## src/rtl/button_events.sv

```systemverilog
// Turns a debounced button level into single-cycle press/release/click/long/repeat
// pulses plus a registered held level.
module button_events #(
    parameter int LONG_CYCLES   = 50_000_000,
    parameter int REPEAT_CYCLES = 10_000_000,
    parameter int CNT_W         = 26
) (
    input  logic clk,
    input  logic reset,
    input  logic clean,
    output logic down,
    output logic up,
    output logic click,
    output logic long_press,
    output logic auto_repeat,
    output logic held
);

    // state | meaning
    // ARM   | after reset; waiting for the button to be seen released
    // IDLE  | released, ready to accept a press
    // SHORT | pressed, long threshold not yet reached
    // LONG  | pressed past the long threshold, auto-repeating
    typedef enum logic [1:0] {
        ARM   = 2'd0,
        IDLE  = 2'd1,
        SHORT = 2'd2,
        LONG  = 2'd3
    } state_t;

    localparam logic [CNT_W-1:0] LONG_LAST   = CNT_W'(LONG_CYCLES - 1);
    localparam logic [CNT_W-1:0] REPEAT_LAST = CNT_W'(REPEAT_CYCLES - 1);

    state_t           state;
    state_t           state_nxt;
    logic [CNT_W-1:0] cnt;
    logic [CNT_W-1:0] cnt_nxt;

    logic down_nxt;
    logic up_nxt;
    logic click_nxt;
    logic long_nxt;
    logic repeat_nxt;
    logic held_nxt;

    always_ff @(posedge clk) begin
        if (!reset) begin
            state       <= ARM;
            cnt         <= '0;
            down        <= 1'b0;
            up          <= 1'b0;
            click       <= 1'b0;
            long_press  <= 1'b0;
            auto_repeat <= 1'b0;
            held        <= 1'b0;
        end else begin
            state       <= state_nxt;
            cnt         <= cnt_nxt;
            down        <= down_nxt;
            up          <= up_nxt;
            click       <= click_nxt;
            long_press  <= long_nxt;
            auto_repeat <= repeat_nxt;
            held        <= held_nxt;
        end
    end

    // Counter is reloaded on every exit and at each threshold, so it never wraps.
    always_comb begin
        state_nxt = state;
        cnt_nxt   = cnt;
        case (state)
            ARM: begin
                cnt_nxt = '0;
                if (!clean) begin
                    state_nxt = IDLE;
                end
            end
            IDLE: begin
                cnt_nxt = '0;
                if (clean) begin
                    state_nxt = SHORT;
                end
            end
            SHORT: begin
                if (!clean) begin
                    state_nxt = IDLE;
                    cnt_nxt   = '0;
                end else if (cnt == LONG_LAST) begin
                    state_nxt = LONG;
                    cnt_nxt   = '0;
                end else begin
                    cnt_nxt = cnt + 1'b1;
                end
            end
            LONG: begin
                if (!clean) begin
                    state_nxt = IDLE;
                    cnt_nxt   = '0;
                end else if (cnt == REPEAT_LAST) begin
                    cnt_nxt = '0;
                end else begin
                    cnt_nxt = cnt + 1'b1;
                end
            end
            default: begin
                state_nxt = ARM;
                cnt_nxt   = '0;
            end
        endcase
    end

    // Release takes priority over a threshold hit on the same edge.
    always_comb begin
        down_nxt   = 1'b0;
        up_nxt     = 1'b0;
        click_nxt  = 1'b0;
        long_nxt   = 1'b0;
        repeat_nxt = 1'b0;
        held_nxt   = (state_nxt == SHORT) || (state_nxt == LONG);
        case (state)
            IDLE: begin
                down_nxt = clean;
            end
            SHORT: begin
                up_nxt    = !clean;
                click_nxt = !clean;
                long_nxt  = clean && (cnt == LONG_LAST);
            end
            LONG: begin
                up_nxt     = !clean;
                repeat_nxt = clean && (cnt == REPEAT_LAST);
            end
            default: begin
                down_nxt = 1'b0;
            end
        endcase
    end

endmodule

```

## config.mk

```make
export PLATFORM = asap7
export DESIGN_NAME = button_events
export DESIGN_NICKNAME = d
export VERILOG_FILES = /design/src/rtl/button_events.sv
export SDC_FILE = /design/constraint.sdc
export NUM_CORES = 1
export LEC_CHECK = 0
export BUFFER_PORTS_ARGS = -buffer_cell BUFx2_ASAP7_75t_R
export CAP_MARGIN = 0
export CORE_MARGIN = 1.2
export CORE_UTILIZATION = 54
export CORNER = TC
export DETAILED_ROUTE_END_ITERATION = 7
export HOLD_SLACK_MARGIN = 6.0
export PLACE_DENSITY = 0.74
export SLEW_MARGIN = 5
export SYNTH_ARGS = -nofsm -noshare
export SYNTH_HDL_FRONTEND = slang
export SYNTH_SLANG_ARGS = --single-unit
```

## constraint.sdc

```tcl
# times in ps, capacitances in fF
create_clock -name clk -period 390 [get_ports clk]
set_clock_uncertainty 5 [all_clocks]
set_input_delay 19.5 -clock clk [delete_from_list [all_inputs] [get_ports clk]]
set_output_delay 19.5 -clock clk [all_outputs]
set_load 5 [all_outputs]
```

## asap7_excerpts/config.mk

```make
# From asap7/config.mk (excerpt)
# The design's config.mk overrides what is set with ?=.
export DONT_USE_CELLS          = *x1p*_ASAP7* *xp*_ASAP7*
export DONT_USE_CELLS          += SDF* ICG*
export PLACE_DENSITY ?= 0.60
export MIN_ROUTING_LAYER       ?= M2
export MIN_CLK_ROUTING_LAYER   ?= M4
export MAX_ROUTING_LAYER       ?= M7
```

## asap7_excerpts/tech.lef

```lef
# From asap7/lef/asap7_tech_1x_201209.lef (excerpt)
LAYER M2
  TYPE ROUTING ;
  DIRECTION HORIZONTAL ;
  WIDTH 0.018 ;
  PITCH 0.045 0.036 ;
END M2
LAYER M3
  TYPE ROUTING ;
  DIRECTION VERTICAL ;
  PITCH 0.036 ;
  WIDTH 0.018 ;
END M3
LAYER M4
  TYPE ROUTING ;
  DIRECTION HORIZONTAL ;
  PITCH 0.048 ;
  WIDTH 0.024 ;
END M4
LAYER M5
  TYPE ROUTING ;
  DIRECTION VERTICAL ;
  PITCH 0.048 ;
  WIDTH 0.024 ;
END M5
LAYER M6
  TYPE ROUTING ;
  DIRECTION HORIZONTAL ;
  PITCH 0.064 ;
  WIDTH 0.032 ;
END M6
LAYER M7
  TYPE ROUTING ;
  DIRECTION VERTICAL ;
  PITCH 0.064 ;
  WIDTH 0.032 ;
  TYPE ROUTING ;
  DIRECTION VERTICAL ;
END M7
# From asap7/lef/asap7sc7p5t_28_R_1x_220121a.lef (excerpt)
SITE asap7sc7p5t
  CLASS CORE ;
  SIZE 0.054 BY 0.270 ;
END asap7sc7p5t
```

## asap7_excerpts/setRC.tcl

```tcl
# From asap7/setRC.tcl (excerpt)
# Resistance in kohm and capacitance in fF, per um of wire. Final timing uses extracted values instead.
set_layer_rc -layer M2 -resistance 4.62311E-02 -capacitance 1.84542E-01
set_layer_rc -layer M3 -resistance 3.63251E-02 -capacitance 1.53955E-01
set_layer_rc -layer M4 -resistance 2.03083E-02 -capacitance 1.89434E-01
set_layer_rc -layer M5 -resistance 1.93005E-02 -capacitance 1.71593E-01
set_layer_rc -layer M6 -resistance 1.18619E-02 -capacitance 1.76146E-01
set_layer_rc -layer M7 -resistance 1.25311E-02 -capacitance 1.47030E-01
set_wire_rc -signal -resistance 3.23151E-02 -capacitance 1.73323E-01
set_wire_rc -clock -resistance 5.13971E-02 -capacitance 1.44549E-01
```

## asap7_excerpts/cells.lib

```liberty
/* Parts of the Liberty data used for synthesis and timing (excerpt, values as in the source).
   Cells: for some kinds of gate, the type with the most total area after synthesis of the first
   run. It also covers part of the worst setup path after layout of the first run. Delay tables are
   given for some arcs of that path. Of an arc's conditions, only those that set its delay on the
   path are kept. Further tables are examples, with their first few index points only. Units and
   nominal conditions, the same in each file, are given once. Everything else is left out. */
/* asap7/lib/NLDM/asap7sc7p5t_INVBUF_RVT_TT_nldm_220122.lib.gz */
library (asap7sc7p5t_INVBUF_RVT_TT_nldm_211120) {
  delay_model : table_lookup;
  capacitive_load_unit (1,ff);
  leakage_power_unit : "1pW";
  time_unit : "1ps";
  voltage_unit : "1V";
  input_threshold_pct_fall : 50;
  input_threshold_pct_rise : 50;
  nom_temperature : 25;
  nom_voltage : 0.7;
  output_threshold_pct_fall : 50;
  output_threshold_pct_rise : 50;
  slew_lower_threshold_pct_fall : 10;
  slew_lower_threshold_pct_rise : 10;
  slew_upper_threshold_pct_fall : 90;
  slew_upper_threshold_pct_rise : 90;
  operating_conditions (PVT_0P7V_25C) {
    process : 1;
    temperature : 25;
    voltage : 0.7;
  }
  cell (INVx1_ASAP7_75t_R) {
    area : 0.04374;
    leakage_power () {
      value : 51.1588;
    }
    pin (Y) {
      direction : output;
      function : "!A";
      max_capacitance : 46.08;
    }
    pin (A) {
      direction : input;
      capacitance : 0.619928;
    }
  }
}
/* asap7/lib/NLDM/asap7sc7p5t_OA_RVT_TT_nldm_211120.lib.gz */
library (asap7sc7p5t_OA_RVT_TT_nldm_211120) {
  lu_table_template (delay_template_7x7_x1) {
    variable_1 : input_net_transition;
    variable_2 : total_output_net_capacitance;
  }
  cell (OA211x2_ASAP7_75t_R) {
    area : 0.11664;
    pin (Y) {
      direction : output;
      function : "(A1 * B * C) + (A2 * B * C)";
      max_capacitance : 92.16;
      timing () {
        related_pin : "C";
        timing_sense : positive_unate;
        timing_type : combinational;
        when : "(A1 * A2 * B)";
        cell_fall (delay_template_7x7_x1) {
          index_1 ("5, 10, 20, 40, 80, 160, 320");
          index_2 ("1.44, 2.88, 5.76, 11.52, 23.04, 46.08, 92.16");
          values ( \
            "37.0058, 41.0607, 47.5157, 58.1901, 77.7215, 115.512, 190.652", \
            "38.6479, 42.7264, 49.1665, 59.8445, 79.4002, 117.215, 192.336", \
            "42.104, 46.1781, 52.5883, 63.3702, 82.926, 120.724, 195.861", \
            "49.774, 53.8421, 60.2916, 71.0875, 90.6308, 128.458, 203.58", \
            "64.0913, 68.2256, 74.6866, 85.4773, 104.973, 142.811, 217.838", \
            "86.499, 91.0953, 98.195, 109.334, 129.061, 166.855, 241.953", \
            "118.42, 123.889, 131.769, 143.737, 163.894, 201.632, 276.585" \
          );
        }
      }
    }
    pin (A1) {
      direction : input;
      capacitance : 0.488092;
    }
    pin (A2) {
      direction : input;
      capacitance : 0.516908;
    }
    pin (B) {
      direction : input;
      capacitance : 0.393812;
    }
    pin (C) {
      direction : input;
      capacitance : 0.404454;
    }
  }
}
/* asap7/lib/NLDM/asap7sc7p5t_SEQ_RVT_TT_nldm_220123.lib */
library (asap7sc7p5t_SEQ_RVT_TT_nldm_220123) {
  power_lut_template (passive_power_template_7x1) {
    variable_1 : input_transition_time;
  }
  cell (DFFHQNx1_ASAP7_75t_R) {
    area : 0.2916;
    leakage_power () {
      value : 229.737;
    }
    pin (QN) {
      direction : output;
      function : "IQN";
      max_capacitance : 46.08;
    }
    pin (CLK) {
      direction : input;
      capacitance : 0.474736;
      internal_power () {
        when : "(!D * !QN)";
        fall_power (passive_power_template_7x1) {
          index_1 ("5, 10, 20");
          values ( \
            "0.573837, 0.570405, 0.564506" \
          );
        }
      }
    }
    pin (D) {
      direction : input;
      capacitance : 0.558822;
    }
    ff (IQN,IQNN) {
      clocked_on : "CLK";
      next_state : "!D";
    }
  }
}
/* asap7/lib/NLDM/asap7sc7p5t_SIMPLE_RVT_TT_nldm_211120.lib.gz */
library (asap7sc7p5t_SIMPLE_RVT_TT_nldm_211120) {
  lu_table_template (delay_template_7x7_x1) {
    variable_1 : input_net_transition;
    variable_2 : total_output_net_capacitance;
  }
  power_lut_template (power_template_7x7_x1) {
    variable_1 : input_transition_time;
    variable_2 : total_output_net_capacitance;
  }
  cell (AND3x1_ASAP7_75t_R) {
    area : 0.08748;
    leakage_power () {
      value : 100.76;
    }
    pin (Y) {
      direction : output;
      function : "(A * B * C)";
      max_capacitance : 46.08;
      internal_power () {
        related_pin : "C";
        rise_power (power_template_7x7_x1) {
          index_1 ("5, 10");
          index_2 ("0.72, 1.44");
          values ( \
            "0.0961498, 0.100344", \
            "0.092988, 0.09699" \
          );
        }
      }
    }
    pin (A) {
      direction : input;
      capacitance : 0.589755;
    }
    pin (B) {
      direction : input;
      capacitance : 0.553015;
    }
    pin (C) {
      direction : input;
      capacitance : 0.55229;
    }
  }
  cell (NAND2x1_ASAP7_75t_R) {
    area : 0.08748;
    leakage_power () {
      value : 91.2355;
    }
    pin (Y) {
      direction : output;
      function : "(!A) + (!B)";
      max_capacitance : 46.08;
    }
    pin (A) {
      direction : input;
      capacitance : 0.990183;
    }
    pin (B) {
      direction : input;
      capacitance : 0.990331;
    }
  }
  cell (OR3x1_ASAP7_75t_R) {
    area : 0.08748;
    leakage_power () {
      value : 98.7865;
    }
    pin (Y) {
      direction : output;
      function : "(A) + (B) + (C)";
      max_capacitance : 46.08;
      timing () {
        related_pin : "C";
        timing_sense : positive_unate;
        timing_type : combinational;
        cell_fall (delay_template_7x7_x1) {
          index_1 ("5, 10, 20, 40, 80, 160, 320");
          index_2 ("0.72, 1.44, 2.88, 5.76, 11.52, 23.04, 46.08");
          values ( \
            "27.9606, 31.5357, 37.4773, 47.77, 66.8839, 104.335, 178.991", \
            "29.074, 32.6708, 38.621, 48.8835, 68.0187, 105.477, 180.134", \
            "31.1625, 34.7543, 40.6799, 50.9759, 70.111, 107.56, 182.219", \
            "34.8504, 38.4776, 44.4442, 54.7112, 73.8859, 111.315, 185.969", \
            "40.131, 43.9123, 50.0861, 60.5315, 79.814, 117.305, 191.944", \
            "47.9471, 51.9898, 58.5046, 69.3361, 88.8213, 126.511, 201.259", \
            "60.1479, 64.6324, 71.6151, 82.9485, 102.859, 140.383, 215.225" \
          );
        }
      }
    }
    pin (A) {
      direction : input;
      capacitance : 0.591509;
    }
    pin (B) {
      direction : input;
      capacitance : 0.553062;
    }
    pin (C) {
      direction : input;
      capacitance : 0.553348;
    }
  }
}
```

The excerpt's cells in the synthesized netlist of the first run --
Instances and area:
- DFFHQNx1 | number 33, area of all instances 9.623 µm²
- AND3x1 | number 21, area of all instances 1.837 µm²
- NAND2x1 | number 15, area of all instances 1.312 µm²
- OR3x1 | number 13, area of all instances 1.137 µm²
- INVx1 | number 18, area of all instances 0.787 µm²
- OA211x2 | number 5, area of all instances 0.583 µm²
- other types (19) | number 56, area of all instances 6.138 µm²
- all cells | number 161, area of all instances 21.418 µm²

Cell delays on the worst setup path of the routed design of the first run --
Extracted parasitics: loads include the wires, and delays are computed at the effective capacitance, not at the whole load.
Launch: path kind register -> register, launch clock arrival 49.4 ps
Arcs:
- DFFHQNx1 | pins CLK -> QN, edge in and out rise -> fall, input wire delay 0.0 ps, input slew 27.9 ps, fanout 6, load 4.82 fF, cell delay 74.4 ps, arrival at the output 123.8 ps
- OR5x1 | pins A -> Y, edge in and out fall -> fall, input wire delay 0.3 ps, input slew 49.8 ps, fanout 4, load 3.09 fF, cell delay 59.8 ps, arrival at the output 183.9 ps
- OR3x1 | pins C -> Y, edge in and out fall -> fall, input wire delay 0.2 ps, input slew 34.0 ps, fanout 4, load 3.65 fF, cell delay 46.0 ps, arrival at the output 230.1 ps
- OR3x1 | pins A -> Y, edge in and out fall -> fall, input wire delay 0.2 ps, input slew 32.6 ps, fanout 1, load 0.64 fF, cell delay 32.7 ps, arrival at the output 262.9 ps
- OA21x2 | pins A1 -> Y, edge in and out fall -> fall, input wire delay 0.0 ps, input slew 11.6 ps, fanout 25, load 17.48 fF, cell delay 53.4 ps, arrival at the output 316.4 ps
- OA211x2 | pins C -> Y, edge in and out fall -> fall, input wire delay 1.4 ps, input slew 69.3 ps, fanout 1, load 0.78 fF, cell delay 58.3 ps, arrival at the output 376.1 ps
At the end point: arrival 376.2 ps, required time 433.1 ps, path slack 56.9 ps

==> flow_summary.json, run 1 <==
{
  "place_ws_ps": 61.8,
  "power.density_nw_per_um2": 7080,
  "power.switching_mw": 0.0357,
  "yosys_most_used_dff": "DFFHQNx1",
  "vias": 1477,
  "initial_utilization_pct": 58.1,
  "critPathTopFamily": "simple AND/OR/NAND/NOR gates",
  "cts_buffers": 5,
  "viasPerCell": 6.68,
  "max_freq_mhz": 3000,
  "period_share_pct": 85.4,
  "worstHoldStart": "clean",
  "cts.sinks": 33,
  "cp.depth": 5,
  "maxSlewHeadroom_pct": 72.9,
  "dieWidth_microns": 8.70,
  "cts_setup_buffers": 0,
  "slew_viol_final": 0,
  "stdcell_count": 221,
  "crit_chain": "OR5x1, OR3x1, OR3x1, OA21x2, OA211x2",
  "use_m4_pct": 2.31,
  "cap_violations": 0,
  "path_max_fanout": 25,
  "fin_util_pct": 65.2,
  "cts-root-buf": "BUFx2",
  "async_flop_share_pct": 0,
  "first_iter_violations": 42,
  "critPathMaxStageDelay_ps": 74,
  "required_ps": 433,
  "grt_max_degree": 26,
  "place_area_sq_um": 23.0,
  "drive_gt1_share_pct": 25.4,
  "r2r_slack_ps": 57,
  "routabilityCongestion": 0.523,
  "holdPathStages": 3,
  "period_needed_ps": 333,
  "use_m3_pct": 12.4,
  "whs_ps": 11.8,
  "cts_tree": "built",
  "grt_pass1_vias": 1391,
  "syn_inst": 161,
  "drc": 0,
  "grt-busiest-layer": "M2",
  "rsz0062_at_grt": "false",
  "clockPowerShare_pct": 38.9,
  "numPortBuffers": 8,
  "worstMarginPinSlew_ps": 86.8,
  "synth-seq-area-share_pct": 44.9,
  "ant_nets": 0,
  "yosysUniqueCellTypes": 25,
  "wl_per_cell_microns": 1.59,
  "design.die.area_sq_um": 75.6,
  "peakVddDrop_mv": 2.12,
  "worst-path-buf-inv": 0,
  "rr_startpoint": "cnt[0]",
  "leakagePower_nw": 20.4,
  "combPwrFrac_pct": 2.2,
  "crit_path_start_kind": "flip-flop",
  "die_h_microns": 8.70,
  "postLayoutCellArea_sq_um": 24.1,
  "min_to": "held",
  "cp.arrival_ps": 376,
  "drt_pass1_iterations": 2,
  "core-area_sq_um": 36.9,
  "outcome": "complete, no violations",
  "switching_share_pct": 21.0,
  "r2r_cells": 5,
  "yosysWarnings": 1,
  "ys_ff_latch": 33,
  "dp.cells": 209,
  "p_int_mw": 0.135,
  "post_synth_instance_area_sq_um": 21.4,
  "grt_pass1_wl_microns": 603,
  "routed_wirelength_microns": 352,
  "dp_hpwl_microns": 259,
  "synth_nets": 164,
  "tns_ps": 0,
  "synth_area_per_cell_sq_um": 0.133,
  "grt_remaining_overflow": 0,
  "htreeDepth": 2,
  "insertion_delay_ps": 52,
  "grt.total_usage_pct": 6.06,
  "setup_slack_ps": 56.9,
  "total_power_mw": 0.170,
  "p_seq_share_pct": 58.9,
  "antennaDiodeCount": 0,
  "end_kind": "flip-flop",
  "clk_pin_slew_worst_paths_ps": 33,
  "grtUsagem2_pct": 13.2,
  "setup-violations-final": 0,
  "top_level_ports": 9,
  "row_count": 22,
  "finalNetCount": 179,
  "worstSetupPathType": "reg2reg",
  "critical-path-slowest-cell": "DFFHQNx1",
  "crit_path_frequent_cell": "OR3x1",
  "reg2reg_to": "cnt[21]",
  "hp-class": "in2reg",
  "hold_viol_final": 0,
  "syn2layout_area_growth_pct": 12.3,
  "clockBufferDepth": 2
}
## metal layers
layer | up-vias | wire [microns]
M1 | 594 | -
M2 | 807 | 140
M3 | 70 | 181
M4 | 6 | 26
M5 | 0 | 4
M6 | 0 | 0
M7 | - | 0
## layout make-up
class | count | area, sq um
fillers | 195 | 12.8
flip-flops and latches | 33 | 9.62
clock buffers | 8 | 0.802
well taps | 44 | 1.28
repair buffers | 12 | 0.875
multi-input cells | 106 | 10.7
inverters | 18 | 0.787
## how the worst max path moves through the flow
stage | startpoint | to | slack [ps]
5_1_grt | cnt[0] | cnt[21] | 48
4_1_cts | cnt[0] | cnt[21] | 57
6_report | cnt[0] | cnt[21] | 57
3_3_place_gp | cnt[0] | cnt[23] | 70
3_5_place_dp | cnt[0] | cnt[21] | 62
2_1_floorplan | cnt[0] | cnt[15] | 87
## worst min-delay path, cell delays in order
cell and delay [ps]:
BUFx2 15, BUFx2 19, OA211x2 33
## kinds of logic (layout without fill, tap and decap cells)
family,Yosys count,count (layout),share of synthesized area [%]
flip-flops,33,33,44.9
buffers and inverters,22,38,5.17
XOR/XNOR,3,3,2.31
AND/OR/NAND/NOR,86,86,38.1
AO/OA/AOI/OAI,17,17,9.53
## timing repair
item                                   in CTS  in global routing
hold buffers                                4                  0
resized for setup                           0                  0
endpoints found under the hold margin       8                  0
## registers in the layout (all words and copies together) (netlist names)
signal       count
auto_repeat      1
click            1
cnt             26
down             1
held             1
long_press       1
state            1
up               1
## synth_stat cells, types with 3 or more instances
library cell	count	area, sq um
INVx1	18	0.787
DFFHQNx1	33	9.62
AND4x1	3	0.306
OR5x1	3	0.350
NAND2x1	15	1.31
OA211x2	5	0.583
OR3x1	13	1.14
OAI21x1	6	0.700
OR4x1	11	1.12
NOR3x1	4	0.642
AND2x2	5	0.437
AND3x1	21	1.84
OR2x2	8	0.700
## power by group through the flow
| stage | Clock [mW] | Sequential [mW] | Combinational [mW] |
|---|---|---|---|
| 5_1_grt | 0.0704 | 0.100 | 0.00394 |
| 3_3_place_gp | 0 | 0.105 | 0.00302 |
| 3_5_place_dp | 0 | 0.105 | 0.00308 |
| 4_1_cts | 0.0666 | 0.100 | 0.00377 |
| 6_report | 0.0663 | 0.100 | 0.00376 |
| 2_1_floorplan | 0 | 0.105 | 0.00211 |
## layout by cell type, fill, tap and decap left out
master	Yosys	layout
AND2x2	5	5
AND3x1	21	21
AND3x2	1	1
AND4x1	3	3
AND5x1	1	1
AO21x1	2	2
AO31x2	1	1
BUFx10	0	1
BUFx2	2	17
BUFx4f	0	2
DFFHQNx1	33	33
INVx1	18	18
NAND2x1	15	15
NOR2x1	1	1
NOR3x1	4	4
OA211x2	5	5
OA21x2	2	2
OA33x2	1	1
OAI21x1	6	6
OR2x2	8	8
OR3x1	13	13
OR4x1	11	11
OR5x1	3	3
XNOR2x1	1	1
XNOR2x2	1	1
XOR2x2	1	1
No activity file was read; power rests on OpenSTA's default activity.
==> inputs of run 2 (changes only) <==
--- a/config.mk
+++ b/config.mk
@@ -7,12 +7,14 @@
 export LEC_CHECK = 0
 export BUFFER_PORTS_ARGS = -buffer_cell BUFx2_ASAP7_75t_R
 export CAP_MARGIN = 0
+export CELL_PAD_IN_SITES_DETAIL_PLACEMENT = 1
+export CELL_PAD_IN_SITES_GLOBAL_PLACEMENT = 1
 export CORE_MARGIN = 1.2
-export CORE_UTILIZATION = 54
+export CORE_UTILIZATION = 48
 export CORNER = TC
 export DETAILED_ROUTE_END_ITERATION = 7
 export HOLD_SLACK_MARGIN = 6.0
-export PLACE_DENSITY = 0.74
+export PLACE_DENSITY_LB_ADDON = 0.1
 export SLEW_MARGIN = 5
 export SYNTH_ARGS = -nofsm -noshare
 export SYNTH_HDL_FRONTEND = slang
==> run 2 against run 1 <==
Effect of this change:
- total power decreased by 8.2%
- clock power decreased by 21%
- via count decreased by 4.5%
- combinational power increased by 3%
- register-to-register slack got worse by 3 ps
- sequential power about the same
- non-clock buffer count increased by 1
- setup slack got worse by 2.6 ps
- critical path type unchanged
- largest power group unchanged
==> flow_summary.json, run 2 (synthesis results as in run 1) <==
{
  "combPwrFrac_pct": 2.5,
  "cts_setup_buffers": 0,
  "initial_utilization_pct": 50.2,
  "peakVddDrop_mv": 1.04,
  "htreeDepth": 2,
  "period_needed_ps": 336,
  "dp_hpwl_microns": 278,
  "p_seq_share_pct": 64.2,
  "cts_tree": "built",
  "cts.sinks": 33,
  "crit_chain": "OR5x1, OR3x1, OR3x1, OA21x2, OA211x2",
  "worstSetupPathType": "reg2reg",
  "top_level_ports": 9,
  "critPathMaxStageDelay_ps": 74,
  "die_h_microns": 9.08,
  "wl_per_cell_microns": 1.68,
  "hold_viol_final": 0,
  "syn2layout_area_growth_pct": 12.0,
  "grt_max_degree": 26,
  "crit_path_start_kind": "flip-flop",
  "clockBufferDepth": 2,
  "grt_pass1_wl_microns": 628,
  "p_int_mw": 0.122,
  "critical_path.startpoint": "cnt[0]",
  "rr_startpoint": "cnt[0]",
  "clockPowerShare_pct": 33.4,
  "antennaDiodeCount": 0,
  "clk_pin_slew_worst_paths_ps": 30,
  "end_kind": "flip-flop",
  "ant_nets": 0,
  "period_share_pct": 86.1,
  "core-area_sq_um": 42.7,
  "stdcell_count": 225,
  "cts_buffers": 5,
  "row_count": 24,
  "setup-violations-final": 0,
  "leakagePower_nw": 20.2,
  "cap_violations": 0,
  "worstMarginPinSlew_ps": 87.5,
  "grt_pass1_vias": 1419,
  "first_iter_violations": 15,
  "routabilityCongestion": 0.501,
  "crit_path_frequent_cell": "OR3x1",
  "finalNetCount": 180,
  "numPortBuffers": 8,
  "grt_remaining_overflow": 0,
  "critPathTopFamily": "simple AND/OR/NAND/NOR gates",
  "final_common_cell": "DFFHQNx1",
  "cts-root-buf": "BUFx2",
  "vias": 1411,
  "cp.arrival_ps": 378,
  "mostFrequentLayoutCells": "DFFHQNx1 (33), AND3x1 (21), BUFx2 (19)",
  "drt_pass1_iterations": 3,
  "worst-path-buf-inv": 0,
  "design.die.area_sq_um": 82.4,
  "hp-class": "in2reg",
  "power.density_nw_per_um2": 6510,
  "tns_ps": 0,
  "maxSlewHeadroom_pct": 72.7,
  "slew_viol_final": 0,
  "routed_wirelength_microns": 379,
  "critical-path-slowest-cell": "DFFHQNx1",
  "drc": 0,
  "largest_reg_flops": 26,
  "required_ps": 432,
  "switching_share_pct": 22.0,
  "viasPerCell": 6.27,
  "power.switching_mw": 0.0344,
  "outcome": "complete, no violations",
  "insertion_delay_ps": 51,
  "grt.total_usage_pct": 6.28,
  "dp.cells": 213,
  "regMostFlops": "cnt",
  "worstHoldStart": "clean",
  "max_freq_mhz": 2980,
  "path_max_fanout": 25,
  "rsz0062_at_grt": "false",
  "r2r_slack_ps": 54,
  "drive_gt1_share_pct": 25.4,
  "n_fill_cell": 303,
  "dieWidth_microns": 9.08
}
==> run 2: timing repair <==
item	in CTS	in global routing
endpoints found under the hold margin	8	0
gates resized for setup	0	0
hold buffers	5	0
==> run 2: cell type report <==
cell class | count | area (sq um) | area share, %
timing repair buffer | 13 | 0.948 | 3.95
tap | 48 | 1.40 | 5.83
sequential | 33 | 9.62 | 40.1
clock buffer | 7 | 0.554 | 2.31
inverter | 18 | 0.787 | 3.28
multi-input combinational | 106 | 10.7 | 44.5
==> run 2: final timing paths <==
check / cells after the start / endpoint
min: 3 / held
max reg2reg: 5 / cnt[20]
min reg2reg: 1 / long_press
max: 5 / cnt[20]
==> run 2: power groups by stage <==
stage	registers [mW]	clock network (mW)	logic (mW)
finish	0.100	0.0521	0.00387
global route	0.100	0.0568	0.00408
CTS	0.100	0.0530	0.00386
detailed placement	0.105	0	0.00308
global placement	0.105	0	0.00305
floorplan	0.105	0	0.00211
==> run 2: metrics by stage <==
stage               util, %  total power [mW]  worst slack (ps)  hold slack, ps  area, sq um
floorplan                 -             0.107              86.9            17.6         21.4
global placement       54.1             0.108              65.0            40.7         23.1
detailed placement     54.1             0.108              60.3            40.4         23.1
CTS                    56.2             0.157              54.4            12.9         24.0
global route           56.2             0.161              46.7            11.6         24.0
finish                 56.2             0.156              54.3            15.8         24.0
==> run 2: tightest hold or removal path, delay by kind of cell <==
kind / cells / cell delay [ps]
AO/OA/AOI/OAI: 1 / 33
buffers and inverters: 2 / 35
==> run 2: layer usage <==
layer	track usage, %	routed length, microns	share of wire, %
M2	12.6	154	41
M5	2.57	7	1.8
M3	12.8	196	52
M6	0	0	0
M4	2.57	20	5.3
M7	0	0	0
==> inputs of run 3 (changes only) <==
--- a/config.mk
+++ b/config.mk
@@ -13,6 +13,7 @@
 export CORE_UTILIZATION = 48
 export CORNER = TC
 export DETAILED_ROUTE_END_ITERATION = 7
+export GPL_TIMING_DRIVEN = 0
 export HOLD_SLACK_MARGIN = 6.0
 export PLACE_DENSITY_LB_ADDON = 0.1
 export SLEW_MARGIN = 5
==> run 3 against run 2 <==
Effect of this change:
- setup slack improved by 16 ps
- total power increased by 2.1%
- count of clock-buffer cells in the layout unchanged
- sequential share of layout area decreased by 0.65 points
- register-to-register slack improved by 16 ps
==> flow_summary.json, run 3 (synthesis results as in run 1) <==
{
  "outcome": "complete, no violations",
  "hold_viol_final": 0,
  "critical-path-slowest-cell": "DFFHQNx1",
  "antennaDiodeCount": 0,
  "initial_utilization_pct": 50.2,
  "cts_tree": "built",
  "path_max_fanout": 6,
  "cts_hold_buf": 5,
  "mostFrequentLayoutCells": "DFFHQNx1 (33), BUFx2 (21), AND3x1 (21)",
  "drt_pass1_iterations": 2,
  "top_level_ports": 9,
  "insertion_delay_ps": 51,
  "grt_pass1_wl_microns": 624,
  "maxSlewHeadroom_pct": 81.3,
  "cts_resized": 0,
  "core-area_sq_um": 42.7,
  "grt_max_degree": 11,
  "required_ps": 428,
  "final_common_cell": "DFFHQNx1",
  "row_count": 24,
  "htreeDepth": 2,
  "critPathMaxStageDelay_ps": 76,
  "drc": 0,
  "setup-violations-final": 0,
  "cts_setup_buffers": 0,
  "wl_per_cell_microns": 1.64,
  "period_share_pct": 81.9,
  "slew_viol_final": 0,
  "viasPerCell": 6.30,
  "drive_gt1_share_pct": 27.5,
  "worstMarginPinSlew_ps": 60.0,
  "die_h_microns": 9.08,
  "endpoint": "cnt[15]",
  "crit_path_start_kind": "flip-flop",
  "critPathTopFamily": "simple AND/OR/NAND/NOR gates",
  "syn2layout_area_growth_pct": 13.9,
  "setup_slack_ps": 70.6,
  "r2r_cells": 5,
  "peakVddDrop_mv": 1.14,
  "finalNetCount": 184,
  "crit_chain": "OR4x1, OR5x1, OR4x1, OAI21x1, AND3x2",
  "cts-root-buf": "BUFx2",
  "max_freq_mhz": 3130,
  "dp.cells": 217,
  "reg2reg_to": "cnt[15]",
  "r2r_slack_ps": 71,
  "cp.arrival_ps": 358,
  "routabilityCongestion": 0.492,
  "cp.depth": 5,
  "grt.total_usage_pct": 6.13,
  "cts_buffers": 5,
  "worstSetupPathType": "reg2reg",
  "critical_path.startpoint": "cnt[0]",
  "power.density_nw_per_um2": 6540,
  "place_ws_ps": 69.3,
  "postLayoutCellArea_sq_um": 24.4,
  "grt_pass1_vias": 1409,
  "worst-path-buf-inv": 0,
  "period_needed_ps": 319,
  "ant_nets": 0,
  "dieWidth_microns": 9.08,
  "fin_util_pct": 57.1,
  "regMostFlops": "cnt",
  "dp_hpwl_microns": 283,
  "rsz0062_at_grt": "false",
  "leakagePower_nw": 20.9,
  "vias": 1449,
  "design.die.area_sq_um": 82.4,
  "first_iter_violations": 18,
  "hp-class": "in2reg",
  "cap_violations": 0,
  "end_kind": "flip-flop",
  "cts.sinks": 33,
  "clk_pin_slew_worst_paths_ps": 32,
  "clockBufferDepth": 2,
  "crit_path_frequent_cell": "OR4x1",
  "largest_reg_flops": 26,
  "numPortBuffers": 8,
  "tns_ps": 0,
  "grt_remaining_overflow": 0,
  "stdcell_count": 230,
  "rr_startpoint": "cnt[0]",
  "routed_wirelength_microns": 377,
  "place_area_sq_um": 23.4
}
run 3: per-stage QoR:
stage,power [mW],hold WS (ps)
floorplan,0.107,17.6
global placement,0.108,40.3
detailed placement,0.108,40.9
CTS,0.160,11.7
global route,0.164,9.08
finish,0.160,13.6
run 3: power by group:
part	total [mW]	switching, mW	leakage, nW	internal (mW)
Combinational	0.00401	0.00214	13.1	0.00186
Sequential	0.100	0.000391	7.23	0.0998
Clock	0.0554	0.0342	0.622	0.0212
Total	0.160	0.0367	20.9	0.123
run 3: worst min path at each step:
stage,start,to,slack (ps),cells after the start
after floorplan,reset,state[0],18,1
after global placement,clean,down,40,2
after detailed placement,clean,down,41,2
after CTS,clean,held,12,3
after global routing,clean,held,9,3
final,clean,held,14,3
run 3: area by class of cell:
type                       count  area (sq um)
buffer                         4         0.321
inverter                      18         0.787
fill                         305          18.3
tap                           48          1.40
clock inverter                 1        0.0729
multi-input combinational    106          10.7
sequential                    33          9.62
timing repair buffer          13         0.948
clock buffer                   7         0.554
run 3: metal layers:
layer	part of all wire [%]	vias up	wire, microns	track usage, %
M2	41	799	154	12.9
M1	-	603	-	-
M6	0	0	0	0
M4	6.9	5	26	2.52
M7	0	-	0	0
M3	51	42	192	12.7
M5	1.1	0	4	1.45
run 3: tightest hold or removal path, stage by stage:
cell	delay (ps)
BUFx2	15
BUFx2	19
OA211x2	33
